--- src/rtl/fib_pkg.sv ---
// Shared types and constants for the additive sequence generator.
// Optional index counter is enabled by defining FIB_INDEX_EN.
package fib_pkg;

  typedef enum logic {
    RUN  = 1'b0,
    HALT = 1'b1
  } fib_state_e;

  localparam int FIB_SEED0 = 0;
  localparam int FIB_SEED1 = 1;

  localparam bit OVF_STOP = 1'b1;
  localparam bit OVF_WRAP = 1'b0;

endpackage

--- src/rtl/fib_seq_gen_if.sv ---
// Control/data bundle between a sequence consumer (master) and fib_seq_gen (slave).
// The index signal exists only when FIB_INDEX_EN is defined.
interface fib_seq_gen_if #(
  parameter int WIDTH = 32
`ifdef FIB_INDEX_EN
  , parameter int IDX_W = 8
`endif
);
  logic             en;
  logic             load;
  logic [WIDTH-1:0] seed0;
  logic [WIDTH-1:0] seed1;
  logic [WIDTH-1:0] out;
  logic [WIDTH-1:0] nxt;
  logic             ovf;
  logic             done;
`ifdef FIB_INDEX_EN
  logic [IDX_W-1:0] index;

  modport master (output en, load, seed0, seed1,
                  input  out, nxt, ovf, done, index);
  modport slave  (input  en, load, seed0, seed1,
                  output out, nxt, ovf, done, index);
`else
  modport master (output en, load, seed0, seed1,
                  input  out, nxt, ovf, done);
  modport slave  (input  en, load, seed0, seed1,
                  output out, nxt, ovf, done);
`endif
endinterface

--- src/rtl/fib_step.sv ---
// One term of an additive sequence: WIDTH-bit add with carry out.
module fib_step #(
  parameter int WIDTH = 32
) (
  input  logic [WIDTH-1:0] a,
  input  logic [WIDTH-1:0] b,
  output logic [WIDTH-1:0] sum,
  output logic             carry
);
  assign {carry, sum} = {1'b0, a} + {1'b0, b};
endmodule

--- src/rtl/fib_seq_gen.sv ---
// Loadable Fibonacci/Lucas-type sequence generator with sticky overflow and halt/wrap modes.
// Defining FIB_INDEX_EN adds a step index counter and the index port.
module fib_seq_gen
  import fib_pkg::*;
#(
  parameter int WIDTH       = 32,
  parameter bit STOP_ON_OVF = OVF_STOP
`ifdef FIB_INDEX_EN
  , parameter int IDX_W     = 8
`endif
) (
  input  logic         clk,
  input  logic         rst,
  fib_seq_gen_if.slave bus
);

  fib_state_e       state_q, state_d;
  logic [WIDTH-1:0] out_q, out_d;
  logic [WIDTH-1:0] nxt_q, nxt_d;
  logic             ovf_q, ovf_d;
  logic             done_q, done_d;
  logic [WIDTH-1:0] sum;
  logic             carry;
`ifdef FIB_INDEX_EN
  logic [IDX_W-1:0] idx_q, idx_d;
`endif

  fib_step #(.WIDTH(WIDTH)) u_step (
    .a    (out_q),
    .b    (nxt_q),
    .sum  (sum),
    .carry(carry)
  );

  always_comb begin
    state_d = state_q;
    out_d   = out_q;
    nxt_d   = nxt_q;
    ovf_d   = ovf_q;
    done_d  = done_q;
`ifdef FIB_INDEX_EN
    idx_d   = idx_q;
`endif
    if (bus.load) begin
      state_d = RUN;
      out_d   = bus.seed0;
      nxt_d   = bus.seed1;
      ovf_d   = 1'b0;
      done_d  = 1'b0;
`ifdef FIB_INDEX_EN
      idx_d   = '0;
`endif
    end else if (bus.en && state_q == RUN) begin
      out_d = nxt_q;
      nxt_d = sum;
`ifdef FIB_INDEX_EN
      idx_d = idx_q + 1'b1;
`endif
      if (carry) begin
        ovf_d = 1'b1;
        // Halting freezes out on the last term that fit; nxt keeps the truncated sum.
        if (STOP_ON_OVF == OVF_STOP) begin
          state_d = HALT;
          done_d  = 1'b1;
        end
      end
    end
  end

  always_ff @(posedge clk) begin
    if (rst) begin
      state_q <= RUN;
      out_q   <= WIDTH'(FIB_SEED0);
      nxt_q   <= WIDTH'(FIB_SEED1);
      ovf_q   <= 1'b0;
      done_q  <= 1'b0;
`ifdef FIB_INDEX_EN
      idx_q   <= '0;
`endif
    end else begin
      state_q <= state_d;
      out_q   <= out_d;
      nxt_q   <= nxt_d;
      ovf_q   <= ovf_d;
      done_q  <= done_d;
`ifdef FIB_INDEX_EN
      idx_q   <= idx_d;
`endif
    end
  end

  assign bus.out  = out_q;
  assign bus.nxt  = nxt_q;
  assign bus.ovf  = ovf_q;
  assign bus.done = (STOP_ON_OVF == OVF_STOP) ? done_q : 1'b0;
`ifdef FIB_INDEX_EN
  assign bus.index = idx_q;
`endif

endmodule

--- src/flat_wrapper.sv ---
// flat-port wrapper written by rule: the top's interface ports become plain ports
module fib_seq_gen_flat import fib_pkg::*;
#(
  parameter int WIDTH       = 32,
  parameter bit STOP_ON_OVF = OVF_STOP

)
  (clk, rst, bus_en, bus_load, bus_seed0, bus_seed1, bus_out, bus_nxt, bus_ovf, bus_done);
  fib_seq_gen_if #(.WIDTH(WIDTH)) bus_i ();
  input  logic clk;
  input  logic rst;
  input wire logic [$bits(bus_i.en)-1:0] bus_en;
  input wire logic [$bits(bus_i.load)-1:0] bus_load;
  input wire logic [$bits(bus_i.seed0)-1:0] bus_seed0;
  input wire logic [$bits(bus_i.seed1)-1:0] bus_seed1;
  output wire logic [$bits(bus_i.out)-1:0] bus_out;
  output wire logic [$bits(bus_i.nxt)-1:0] bus_nxt;
  output wire logic [$bits(bus_i.ovf)-1:0] bus_ovf;
  output wire logic [$bits(bus_i.done)-1:0] bus_done;
  assign bus_i.en = bus_en;
  assign bus_i.load = bus_load;
  assign bus_i.seed0 = bus_seed0;
  assign bus_i.seed1 = bus_seed1;
  assign bus_out = bus_i.out;
  assign bus_nxt = bus_i.nxt;
  assign bus_ovf = bus_i.ovf;
  assign bus_done = bus_i.done;
  fib_seq_gen #(.WIDTH(WIDTH), .STOP_ON_OVF(STOP_ON_OVF)) u_core (.clk(clk), .rst(rst), .bus(bus_i));
endmodule
--- config.mk ---
export PLATFORM = ihp-sg13g2
export DESIGN_NAME = fib_seq_gen_flat
export DESIGN_NICKNAME = d
export VERILOG_FILES = /design/src/rtl/fib_pkg.sv /design/src/rtl/fib_seq_gen_if.sv /design/src/rtl/fib_step.sv /design/src/rtl/fib_seq_gen.sv /design/src/flat_wrapper.sv
export SDC_FILE = /design/constraint.sdc
export NUM_CORES = 1
export LEC_CHECK = 0
export BUFFER_PORTS_ARGS = -buffer_cell sg13g2_buf_2
export CAP_MARGIN = 20
export CORE_UTILIZATION = 51
export CTS_BUF_LIST = sg13g2_buf_4 sg13g2_buf_8
export CTS_CLUSTER_SIZE = 8
export DETAILED_ROUTE_END_ITERATION = 8
export GPL_ROUTABILITY_DRIVEN = 0
export MAX_ROUTING_LAYER = Metal4
export PLACE_DENSITY = 0.78
export RECOVER_POWER = 50
export SLEW_MARGIN = 40
export SYNTH_ARGS = -nofsm -noshare
export SYNTH_HDL_FRONTEND = slang
export SYNTH_HIERARCHICAL = 1
export SYNTH_SLANG_ARGS = --single-unit
--- constraint.sdc ---
create_clock -name clk -period 2.19 [get_ports clk]
set_clock_uncertainty 0.2 [all_clocks]
set_input_delay 0.438 -clock clk [delete_from_list [all_inputs] [get_ports clk]]
set_output_delay 0.438 -clock clk [all_outputs]
set_load 0.05 [all_outputs]
== Word level (Yosys, flattened, before mapping) ==
Cells that the tools add are included.
Word-level totals
  flip-flop bits (word level): 65
  input bits: 68
  output and inout port bits: 66
Operators by class
  add/subtract/negate cells: 1
  multiplexer cells: 4
  bitwise gates (word level): 1
  reductions and logical operators: 4
Operators with widths (number)
  2-to-1 mux 32 bit: 4
  adder 32 x 32 -> 33 bit: 1
  AND reduction 2 bit: 1
  nonzero test 2 bit: 1
  OR reduction 2 bit: 1
  logical AND 1 bit: 1
  NOT 1 bit: 1

== Depth between registers and ports, before layout ==
Gate-level depths: netlist of run 1.
  depth after elaboration: 4
  gate-level depth with buffers: 16

== Hierarchy ==
The synthesis of run 1 kept the hierarchy.
Modules (own cells, without submodules)
  fib_seq_gen: instances 1, cells an instance 388, area an instance 6383.1 um^2, sequential area each 3184.3 um^2
  fib_step: instances 1, cells an instance 247, area an instance 2618.0 um^2, sequential area each 0.0 um^2

== Least setup slack after synthesis of run 1 ==
Ideal clock, no wire load.
  path type: register to register
  start point: register u_core.nxt_q[3], in the netlist u_core/bus.nxt[3]
  end point: register u_core.nxt_q[30], in the netlist u_core/bus.nxt[30]
  data arrival time: 2.204 ns
  data required time: 1.866 ns
  setup slack: -0.338 ns
  stages on the path, launching flop included: 16
  buffers on the path: 0
  path through: dfrbpq_1 > xnor2_1 > nor4_1 > a221oi_1 > and4_1 > or4_1 > and3_2 > a221oi_1 > a221oi_1 > or3_1 > a21oi_1 > a21oi_1 > xnor2_1 > inv_1 > mux2_1 > a21oi_1
On the way
  longest elaborated chain between the ends: 3
Ends and longest elaborated chain
  from (decl): line fib_seq_gen.sv:19  | logic [WIDTH-1:0] nxt_q, nxt_d;
  from (signal assigned): line fib_seq_gen.sv:74  | nxt_q <= WIDTH'(FIB_SEED1);
  from (signal assigned): line fib_seq_gen.sv:83  | nxt_q <= nxt_d;
  adder 32 x 32 -> 33 bit: line fib_step.sv:10  | assign {carry, sum} = {1'b0, a} + {1'b0, b};
  named net u_core.sum[30]: line fib_seq_gen.sv:22  | logic [WIDTH-1:0] sum;
  2-to-1 mux 32 bit: line fib_seq_gen.sv:53  | end else if (bus.en && state_q == RUN) begin
  2-to-1 mux 32 bit: line fib_seq_gen.sv:44  | if (bus.load) begin
The timed path passes the listed nets, and every way through them passes these cells. The select of a mux whose other input is x is not followed.
A chain may end at the register's enable or synchronous reset.

== Worst setup path after layout of run 1 ==
  start point: register u_core.out_q[5], in the netlist u_core/bus.out[5]
  end point: register u_core.nxt_q[30], in the netlist u_core/bus.nxt[30]
On the way
  longest elaborated chain between the ends: 3
Ends and longest elaborated chain
  from (decl): line fib_seq_gen.sv:18  | logic [WIDTH-1:0] out_q, out_d;
  from (signal assigned): line fib_seq_gen.sv:73  | out_q <= WIDTH'(FIB_SEED0);
  from (signal assigned): line fib_seq_gen.sv:82  | out_q <= out_d;
  adder 32 x 32 -> 33 bit: line fib_step.sv:10
  named net u_core.sum[30]: line fib_seq_gen.sv:22
  2-to-1 mux 32 bit: line fib_seq_gen.sv:53
  2-to-1 mux 32 bit: line fib_seq_gen.sv:44
The timed path passes the listed nets, and every way through them passes these cells. The select of a mux whose other input is x is not followed.

==> impl_metrics.csv, run 1 <==
group,metric,value,unit
cells_and_area,syn_to_final_growth,33.80,%
route,drt-pass1-iter-count,5,
clock_network,cts_root_buffer,"buf_4",
route,wl,21.78,mm
pwr,power_leakage,378.8,nW
clock_network,clkLatencyLatePin,0.34,ns
cells_and_area,finish.utilization,0.7074,
yosys,syn_area,9001,um^2
place,dpl.hpwl,17.10,mm
outcome,violations,"fanout limit, setup timing",
floorplan,fp.dieW,167.9,um
clock_network,clock-sinks,65,
route,drc,0,
route,via_per_inst,5.458,
pwr,total_power,3.674,mW
place,placement.io_buffers,133,
cells_and_area,fin_cells,975,
route,ant_nets,0,
setup_path,path_class,"flip-flop to flip-flop",
floorplan,io_pins,134,
cells_and_area,drive_gt1_frac,0.2031,
setup_path,cp.arrival,2.47,ns
grt,grt_pass1_wl,33.73,mm
sta,rsz0062_at_grt,"yes",
sta,timing.final.crit_share,1.123,
setup_path,critical_path.max_fanout,3,
clock_network,htree_levels,4,
yosys,postSynthAreaPerCell,14.18,um^2
floorplan,taps,0,
route,drt-initial-drc-count,361,
yosys,syn_inst,635,
grt,first_global_vias,5174,
cells_and_area,fin_nets,1030,
sta,setup_slack,-0.2700,ns
sta,hold_violations,0,
pwr,p_per_area,305.1,nW/um^2
floorplan,die_height,167.9,um
floorplan,num_rows,34,
pwr,ir_worst_vdd,4.194,mV
sta,drv_slew,0,
yosys,synth-seq-cells,65,
outcome,status,"complete, but fails checks",
sta,worst_pin_slew,0.4981,ns
yosys,yosysSeqAreaShare,0.3538,
route,drt-wirelength-per-cell,22.33,um
place,dp.cells,922,
sta,slew_headroom,0.8014,
flow_run,drv_cap,0,
grt,metal3_usage,0.1443,
sta,finalSetupViolations,12,
setup_path,cp-end-kind,"flip-flop",
sta,fmax,0.4065,GHz
setup_path,cp-start-kind,"flip-flop",
clock_network,postCtsHoldBufs,0,
floorplan,die_area,28170,um^2
yosys,synthFlopType,"dfrbpq_1",
floorplan,core_area,17030,um^2
grt,antenna_found_initial,0,
clock_network,clk_pin_slew,0.03,ns
grt,top_usage_layer,"Metal2",
yosys,synth_warnings,5,
setup_path,critPathRequiredTime,2.20,ns
grt,overflow,0,
grt,metal2_usage,0.2853,
cells_and_area,num_antenna_cells,0,
grt,metal4_usage,0.0004846,
grt,grtUsageTotal,0.1434,
min_path,hp-class,"input pin to flip-flop",
yosys,synth_cell_types,34,
sta,drv_fanout,1,
sta,finalCriticalPeriod,2.460,ns
grt,grt_max_degree,17,
clock_network,numCtsBuffers,17,
clock_network,cts_tree,"done",
route,vias,5322,
cells_and_area,fill_cells,864,
clock_network,cts_buffer_depth,2,
floorplan,initial_core_util,0.5287,
[registers in the layout, summed over array words and instances, names as in the netlist]
register,flops
u_core/bus.nxt,32
u_core/bus.out,32
u_core/bus.done,1
[cells by family (layout without fill, tap and decap cells)]
group / after synthesis / count (layout) / share of synthesized area
buf+inv: 146 / 422 / 0.1052
compound gates: 199 / 199 / 0.2132
simple gates: 98 / 98 / 0.09837
mux: 63 / 63 / 0.1270
other cells: 1 / 65 / 0.0008063
flops: 65 / 65 / 0.3538
xor+xnor: 63 / 63 / 0.1016
[path summary, 6_finish.rpt]
kind / from / depth (start not counted) / slack, ns / end
worst max-delay path: u_core/bus.out[5] / 17 / -0.27 / u_core/bus.nxt[30]
worst min-delay path: rst / 2 / 0.03 / u_core/bus.done
worst min register to register: u_core/bus.done / 2 / 0.15 / u_core/bus.done
worst max register to register: u_core/bus.out[5] / 17 / -0.27 / u_core/bus.nxt[30]
[power breakdown]
part           switching (mW)  internal (mW)
clock                   0.376          0.571
combinational           0.553          0.386
sequential             0.0670           1.72
[synth_stat cells (6+ instances only)]
cell type,n,area share
inv_1,117,0.071
xor2_1,25,0.040
buf_1,15,0.012
o21ai_1,86,0.087
and3_1,6,0.0085
nand2_1,24,0.019
a221oi_1,8,0.013
a21o_1,14,0.020
nor2_1,21,0.017
a21oi_1,84,0.085
nand3_1,9,0.0091
nor3_1,9,0.0091
mux2_1,63,0.13
dfrbpq_1,65,0.35
xnor2_1,38,0.061
buf_2,7,0.0071
[what timing repair did]
| action | CTS | global route |
|---|---|---|
| setup buffers | 12 | 12 |
| endpoints found under the setup margin | 13 | 17 |
| cloned | 0 | 0 |
| pin swaps | 17 | 29 |
| gates resized for setup | 9 | 29 |
[per-stage QoR]
| step | area [um^2] | setup slack (ns) | setup TNS (ns) | hold slack (ns) |
|---|---|---|---|---|
| finish | 12040 | -0.2700 | -1.968 | 0.03196 |
| global route | 12040 | -0.4265 | -4.281 | 0.007943 |
| CTS | 11920 | -0.2018 | -1.223 | 0.02020 |
| detailed placement | 11320 | -0.2111 | -1.424 | 0.1530 |
| global placement | 11320 | -0.1345 | -0.6198 | 0.1544 |
| floorplan | 9497 | -0.1597 | -0.8503 | 0.2325 |
[area by class of cell]
| cell class | count | area (um^2) | share of cell area |
|---|---|---|---|
| tie cells | 65 | 471.7 | 0.03917 |
| repair buffers | 273 | 2241 | 0.1860 |
| flip-flops and latches | 65 | 3215 | 0.2669 |
| inverters | 117 | 636.9 | 0.05288 |
| clock buffers | 17 | 391.9 | 0.03254 |
| clock inverters | 15 | 81.65 | 0.006779 |
| multi-input cells | 423 | 5006 | 0.4156 |
[cells in the final DEF (no fill, tap or decap), types with 4 or more instances in the layout]
master / synthesis / layout
buf_8: 4 / 17
inv_1: 117 / 132
nand3_1: 9 / 9
and3_1: 6 / 6
a22oi_1: 5 / 5
tiehi: 1 / 65
xor2_1: 25 / 25
dfrbpq_2: 0 / 17
a21o_1: 14 / 14
nand2_2: 0 / 6
dfrbpq_1: 65 / 48
nand2_1: 24 / 18
and2_1: 4 / 4
nor2_1: 21 / 19
nor3_1: 9 / 7
mux2_1: 63 / 63
a221oi_1: 8 / 8
xnor2_1: 38 / 38
buf_2: 7 / 130
a21oi_2: 1 / 18
nand2b_1: 4 / 4
o21ai_1: 86 / 86
a21oi_1: 84 / 67
or2_1: 5 / 5
buf_1: 15 / 141
[worst max-delay path, cell delays in order (launching register included)]
cell	delay, ns
dfrbpq_2	0.19
xnor2_1	0.11
nor4_2	0.13
a221oi_1	0.10
buf_2	0.11
and4_1	0.09
or4_1	0.22
and3_2	0.11
a221oi_1	0.19
a221oi_1	0.16
or3_1	0.20
buf_1	0.08
a21oi_2	0.06
a21oi_2	0.04
xnor2_1	0.09
inv_1	0.04
mux2_1	0.13
a21oi_2	0.08
[metal layers]
layer   part of all wire  wire, um
Metal3              0.40      8762
Metal4             0.048      1052
Metal5                 0         0
Metal2              0.55     11960
Note: power is estimated with default switching activity, not from simulation.
==> run 2: changes to the inputs <==
CORE_ASPECT_RATIO = 0.9   (was default)
SETUP_SLACK_MARGIN = 0.02   (was default)
SLEW_MARGIN = default   (was 40)
==> run 2 against run 1 <==
  * The run still ends with fanout limit, setup timing unresolved
  * Global-route usage up 0.31 points
  * Clock-buffer cell count unchanged
  * First-iteration DRC count down 1.9%
  * Register-to-register slack worse by 0.02 ns
  * Final cell count up 1.7%
  * Flip-flop and latch count unchanged
  * Non-clock buffer count up 17
  * Worst setup slack worse by 0.016 ns
  * Die area about the same
  * Largest power group unchanged
==> impl_metrics.csv, run 2 (synthesized netlist as in run 1, its figures left out) <==
group,metric,value,unit
outcome,status,"complete, but fails checks",
outcome,violations,"fanout limit, setup timing",
cells_and_area,fill_cells,830,
route,vias,5422,
min_path,hp-class,"input pin to flip-flop",
route,drt-wirelength-per-cell,22.33,um
setup_path,path_class,"flip-flop to flip-flop",
pwr,ir_worst_vdd,3.959,mV
setup_path,cp-end-kind,"flip-flop",
cells_and_area,finish.utilization,0.7269,
cells_and_area,num_antenna_cells,0,
setup_path,cp.arrival,2.38,ns
floorplan,fp.dieW,175.0,um
setup_path,ff2ff_path_depth,17,
sta,drv_slew,0,
grt,grt_pass1_wl,34.56,mm
grt,overflow,0,
clock_network,clk_pin_slew,0.03,ns
clock_network,postCtsHoldBufs,0,
floorplan,die_area,28190,um^2
route,via_per_inst,5.466,
sta,finalSetupViolations,17,
pwr,total_power,3.719,mW
min_path,min_to,"u_core/bus.done",
sta,setup-tns-final,-3.046,ns
route,drt-pass1-iter-count,4,
place,dpl.hpwl,17.24,mm
setup_path,cp-start-kind,"flip-flop",
floorplan,die_height,161.0,um
cells_and_area,drive_gt1_frac,0.2137,
clock_network,cts_root_buffer,"buf_8",
floorplan,taps,0,
min_path,hp-start,"rst",
setup_path,r2r_start,"u_core/bus.nxt[1]",
clock_network,cts_tree,"done",
grt,grt_max_degree,17,
cells_and_area,fin_nets,1047,
route,wl,22.15,mm
setup_path,critPathRequiredTime,2.10,ns
cells_and_area,register_area,3215,um^2
sta,slew_headroom,0.8676,
pwr,power_leakage,362.6,nW
sta,finalCriticalPeriod,2.476,ns
sta,hold_violations,0,
route,drc,0,
min_path,holdPathStages,2,
flow_run,drv_cap,0,
floorplan,core_area,16900,um^2
sta,worst_pin_slew,0.3320,ns
cells_and_area,multi_input_area,5048,um^2
place,placement.io_buffers,133,
grt,antenna_found_initial,0,
clock_network,cts_buffer_depth,2,
clock_network,clkLatencyLatePin,0.23,ns
cells_and_area,mostFrequentLayoutCells,"152 x buf_1, 133 x buf_2, 132 x inv_1, 86 x o21ai_1, 65 x tiehi",
clock_network,numCtsBuffers,17,
sta,timing.final.crit_share,1.131,
cells_and_area,layout_commonest_cell,"buf_1",
sta,fmax,0.4039,GHz
cells_and_area,syn_to_final_growth,36.44,%
place,place_ws,-0.1954,ns
floorplan,io_pins,134,
setup_path,critical_path.max_fanout,3,
floorplan,initial_core_util,0.5328,
pwr,p_per_area,302.8,nW/um^2
clock_network,htree_levels,4,
setup_path,rr_endpoint,"u_core/bus.nxt[25]",
route,drt-initial-drc-count,354,
grt,grtUsageTotal,0.1465,
clock_network,clock-sinks,65,
grt,first_global_vias,5367,
sta,drv_fanout,1,
route,ant_nets,0,
setup_path,rrSetupSlack,-0.29,ns
sta,setup_slack,-0.2859,ns
sta,rsz0062_at_grt,"yes",
floorplan,num_rows,32,
-- run 2: cell types whose count changed in the layout (fill, tap and decap cells not counted), sizes merged --
cell,previous run,this run
buf,290,307
-- run 2: worst max-delay path by stage --
stage	to	slack [ns]	startpoint
after detailed placement	u_core/bus.nxt[31]	-0.20	u_core/bus.nxt[3]
after floorplan	u_core/bus.nxt[30]	-0.16	u_core/bus.nxt[3]
final	u_core/bus.nxt[25]	-0.29	u_core/bus.nxt[1]
after CTS	u_core/bus.nxt[31]	-0.19	u_core/bus.out[5]
after global placement	u_core/bus.nxt[29]	-0.12	u_core/bus.nxt[3]
after global routing	u_core/bus.nxt[25]	-0.48	u_core/bus.nxt[1]
-- run 2: timing repair --
| item | in CTS | in global routing |
|---|---|---|
| gates resized for setup | 19 | 32 |
| setup buffers | 25 | 27 |
| setup endpoints to repair | 13 | 22 |
| pin swaps | 25 | 35 |
-- run 2: metal layers --
layer / global-route usage / wire, um / vias to the layer above
Metal1: - / - / 2810
Metal2: 0.2819 / 11850 / 2432
Metal3: 0.1542 / 9271 / 180
Metal4: 0.001126 / 1036 / 0
Metal5: - / 0 / -
-- run 2: worst max-delay path: stages (launching register included) --
cell and delay (ns):
dfrbpq_2 0.19, a22oi_1 0.12, o21ai_1 0.10, a221oi_1 0.14, buf_2 0.12, and4_1 0.16, or4_1 0.11, buf_1 0.07
nand3_1 0.10, a21o_2 0.17, o21ai_1 0.16, nand3_1 0.15, a21oi_2 0.12, o21ai_1 0.09, xnor2_1 0.09, inv_1 0.05
mux2_1 0.13, a21oi_2 0.07
-- run 2: metrics by stage --
stage                     hold WS [ns]  std cells  instance area (um^2)
after floorplan                 0.2325        699                  9497
after global placement          0.1433        927                 11340
after detailed placement        0.1492        927                 11340
after CTS                       0.1196        982                 12080
after global routing            0.1214        992                 12280
final                           0.1370        992                 12280
-- run 2: area by class of cell --
class / instances / area share
multi-input combinational: 423 / 0.4110
sequential: 65 / 0.2618
timing repair buffer: 290 / 0.1977
inverter: 117 / 0.05185
tie: 65 / 0.03841
clock buffer: 17 / 0.03265
clock inverter: 15 / 0.006648
-- run 2: power breakdown --
part / internal, mW / switching (mW)
Clock: 0.585 / 0.384
Combinational: 0.399 / 0.563
Sequential: 1.72 / 0.0649
==> run 3: changes to the inputs <==
CTS_BUF_LIST = sg13g2_buf_16   (was sg13g2_buf_4 sg13g2_buf_8)
PLACE_DENSITY = 0.85   (was 0.78)
==> run 3 against run 2 <==
  * The flow still finishes with violations (fanout limit, setup timing)
  * Critical path type unchanged
  * Sequential power about the same
  * Largest power group unchanged
  * Final cell count down 2.3%
  * Largest cell class unchanged
  * Clock power up 65%
==> impl_metrics.csv, run 3 (synthesized netlist as in run 1, its figures left out) <==
group,metric,value,unit
route,wl_metal2,11.22,mm
setup_path,r2r_start,"u_core/bus.nxt[1]",
sta,fmax,0.4090,GHz
cells_and_area,drive_gt1_frac,0.1692,
sta,timing.final.crit_share,1.116,
setup_path,cp-startpoint,"u_core/bus.nxt[1]",
floorplan,initial_core_util,0.5328,
grt,grtUsageTotal,0.1382,
clock_network,cts_tree,"done",
setup_path,crit_top_cell,"o21ai_1",
route,drt-wirelength-per-cell,21.55,um
setup_path,rr_endpoint,"u_core/bus.nxt[25]",
grt,first_global_vias,5172,
setup_path,path_class,"flip-flop to flip-flop",
route,drc,0,
setup_path,cp_slowest_cell,"dfrbpq_2",
clock_network,clk_pin_slew,0.02,ns
clock_network,clkLatencyLatePin,0.21,ns
cells_and_area,multi_input_area,4979,um^2
route,wl_metal4,527,um
cells_and_area,fin_nets,1024,
flow_run,drv_cap,0,
cells_and_area,fill_cells,829,
setup_path,cp.arrival,2.33,ns
setup_path,rrSetupSlack,-0.25,ns
cells_and_area,num_antenna_cells,0,
sta,worst_pin_slew,0.3549,ns
sta,drv_slew,0,
outcome,violations,"fanout limit, setup timing",
clock_network,cts_buffer_depth,2,
route,wl,20.88,mm
setup_path,crit_path_end,"u_core/bus.nxt[25]",
clock_network,numCtsBuffers,17,
route,vias,5131,
cells_and_area,syn_to_final_growth,36.48,%
setup_path,cp-end-kind,"flip-flop",
setup_path,ff2ff_path_depth,17,
pwr,ir_worst_vdd,11.10,mV
cells_and_area,fin_area,12290,um^2
place,placement.io_buffers,133,
pwr,p_per_area,350.4,nW/um^2
floorplan,fp.dieW,175.0,um
route,via_per_inst,5.295,
clock_network,clock-sinks,65,
sta,drv_fanout,1,
grt,overflow,0,
grt,grt_pass1_wl,32.44,mm
setup_path,cp-start-kind,"flip-flop",
sta,setup-tns-final,-2.382,ns
setup_path,path_delay_family,"compound AO/OA/AOI/OAI gates",
floorplan,die_height,161.0,um
floorplan,core_area,16900,um^2
pwr,power_leakage,366.4,nW
grt,antenna_found_initial,0,
cells_and_area,layout_commonest_cell,"buf_1",
place,dpl.hpwl,16.53,mm
floorplan,num_rows,32,
setup_path,critPathRequiredTime,2.08,ns
clock_network,postCtsHoldBufs,0,
route,drt-pass1-iter-count,4,
route,wl_metal3,9.130,mm
cells_and_area,register_area,3215,um^2
clock_network,htree_levels,4,
sta,setup_slack,-0.2549,ns
setup_path,critPathBufInv,3,
grt,grt_max_degree,17,
place,postPlaceCellArea,11290,um^2
sta,hold_violations,0,
sta,rsz0062_at_grt,"yes",
setup_path,worstPathCellList,"a22oi_1 -> o21ai_1 -> a221oi_1 -> buf_2 -> and4_1 -> or4_1 -> buf_1 -> nand3_1 -> a21o_2 -> o21ai_1 -> nand3_1 -> a21oi_2 -> o21ai_1 -> xnor2_1 -> inv_1 -> mux2_1 -> a21oi_2",
sta,slew_headroom,0.8585,
clock_network,cts_root_buffer,"buf_16",
route,ant_nets,0,
route,drt-initial-drc-count,266,
cells_and_area,mostFrequentLayoutCells,"164 x buf_1, 132 x inv_1, 102 x buf_2, 86 x o21ai_1, 70 x a21oi_1",
setup_path,cpPeakStageDelay,0.19,ns
setup_path,critical_path.max_fanout,3,
sta,finalSetupViolations,15,
outcome,status,"complete, but fails checks",
sta,finalCriticalPeriod,2.445,ns
floorplan,die_area,28190,um^2
setup_path,cp.depth,17,
floorplan,taps,0,
floorplan,io_pins,134,
min_path,hp-class,"flip-flop to flip-flop",
==> run 3: power breakdown <==
group          total (mW)  switching [mW]  internal [mW]
clock                1.60           0.463           1.14
sequential           1.79          0.0655           1.73
combinational       0.912           0.541          0.371
total                4.31            1.07           3.23
==> run 3: how the worst min path moves through the flow <==
stage	startpoint	end	slack [ns]	depth (start not counted)
6_report	u_core/bus.done	u_core/bus.done	0.13	2
5_1_grt	u_core/bus.done	u_core/bus.done	0.15	2
4_1_cts	u_core/bus.done	u_core/bus.done	0.13	2
3_5_place_dp	u_core/bus.done	u_core/bus.done	0.13	2
3_3_place_gp	u_core/bus.done	u_core/bus.done	0.12	2
2_1_floorplan	u_core/bus.nxt[0]	u_core/bus.nxt[0]	0.23	2
==> run 3: what timing repair did <==
action / CTS / global route
setup buffers: 9 / 7
endpoints found under the setup margin: 14 / 17
hold endpoints to repair: 0 / 0
gates resized for setup: 11 / 21
pin swaps: 18 / 18
==> run 3: final cells by class <==
class	count	share of cell area
timing repair buffer	267	0.1734
tie	65	0.03840
inverter	117	0.05184
multi-input combinational	423	0.4053
clock buffer	17	0.06277
clock inverter	15	0.006646
sequential	65	0.2617
==> run 3: through the flow <==
stage / utilization / worst slack, ns / instances / hold slack [ns] / power [mW]
global placement: 0.6683 / -0.1476 / 924 / 0.1230 / 2.664
floorplan: - / -0.1597 / 699 / 0.2325 / 2.421
CTS: 0.7245 / -0.2192 / 964 / 0.1330 / 4.320
global route: 0.7271 / -0.3837 / 969 / 0.1494 / 4.473
detailed placement: 0.6683 / -0.2567 / 924 / 0.1264 / 2.687
finish: 0.7271 / -0.2549 / 969 / 0.1318 / 4.305
==> run 3: per-layer routing <==
| layer | global-route usage | share of wire | up-vias |
|---|---|---|---|
| Metal4 | 0 | 0.025 | 0 |
| Metal2 | 0.2536 | 0.54 | 2264 |
| Metal3 | 0.1557 | 0.44 | 100 |
| Metal5 | - | 0 | - |
| Metal1 | - | - | 2767 |
==> run 3: worst register-to-register path, stage by stage (launching register included) <==
cell      delay [ns]
dfrbpq_2        0.19
a22oi_1         0.12
o21ai_1         0.09
a221oi_1        0.16
buf_2           0.12
and4_1          0.16
or4_1           0.11
buf_1           0.07
nand3_1         0.10
a21o_2          0.16
o21ai_1         0.15
nand3_1         0.14
a21oi_2         0.10
o21ai_1         0.09
xnor2_1         0.09
inv_1           0.05
mux2_1          0.13
a21oi_2         0.08
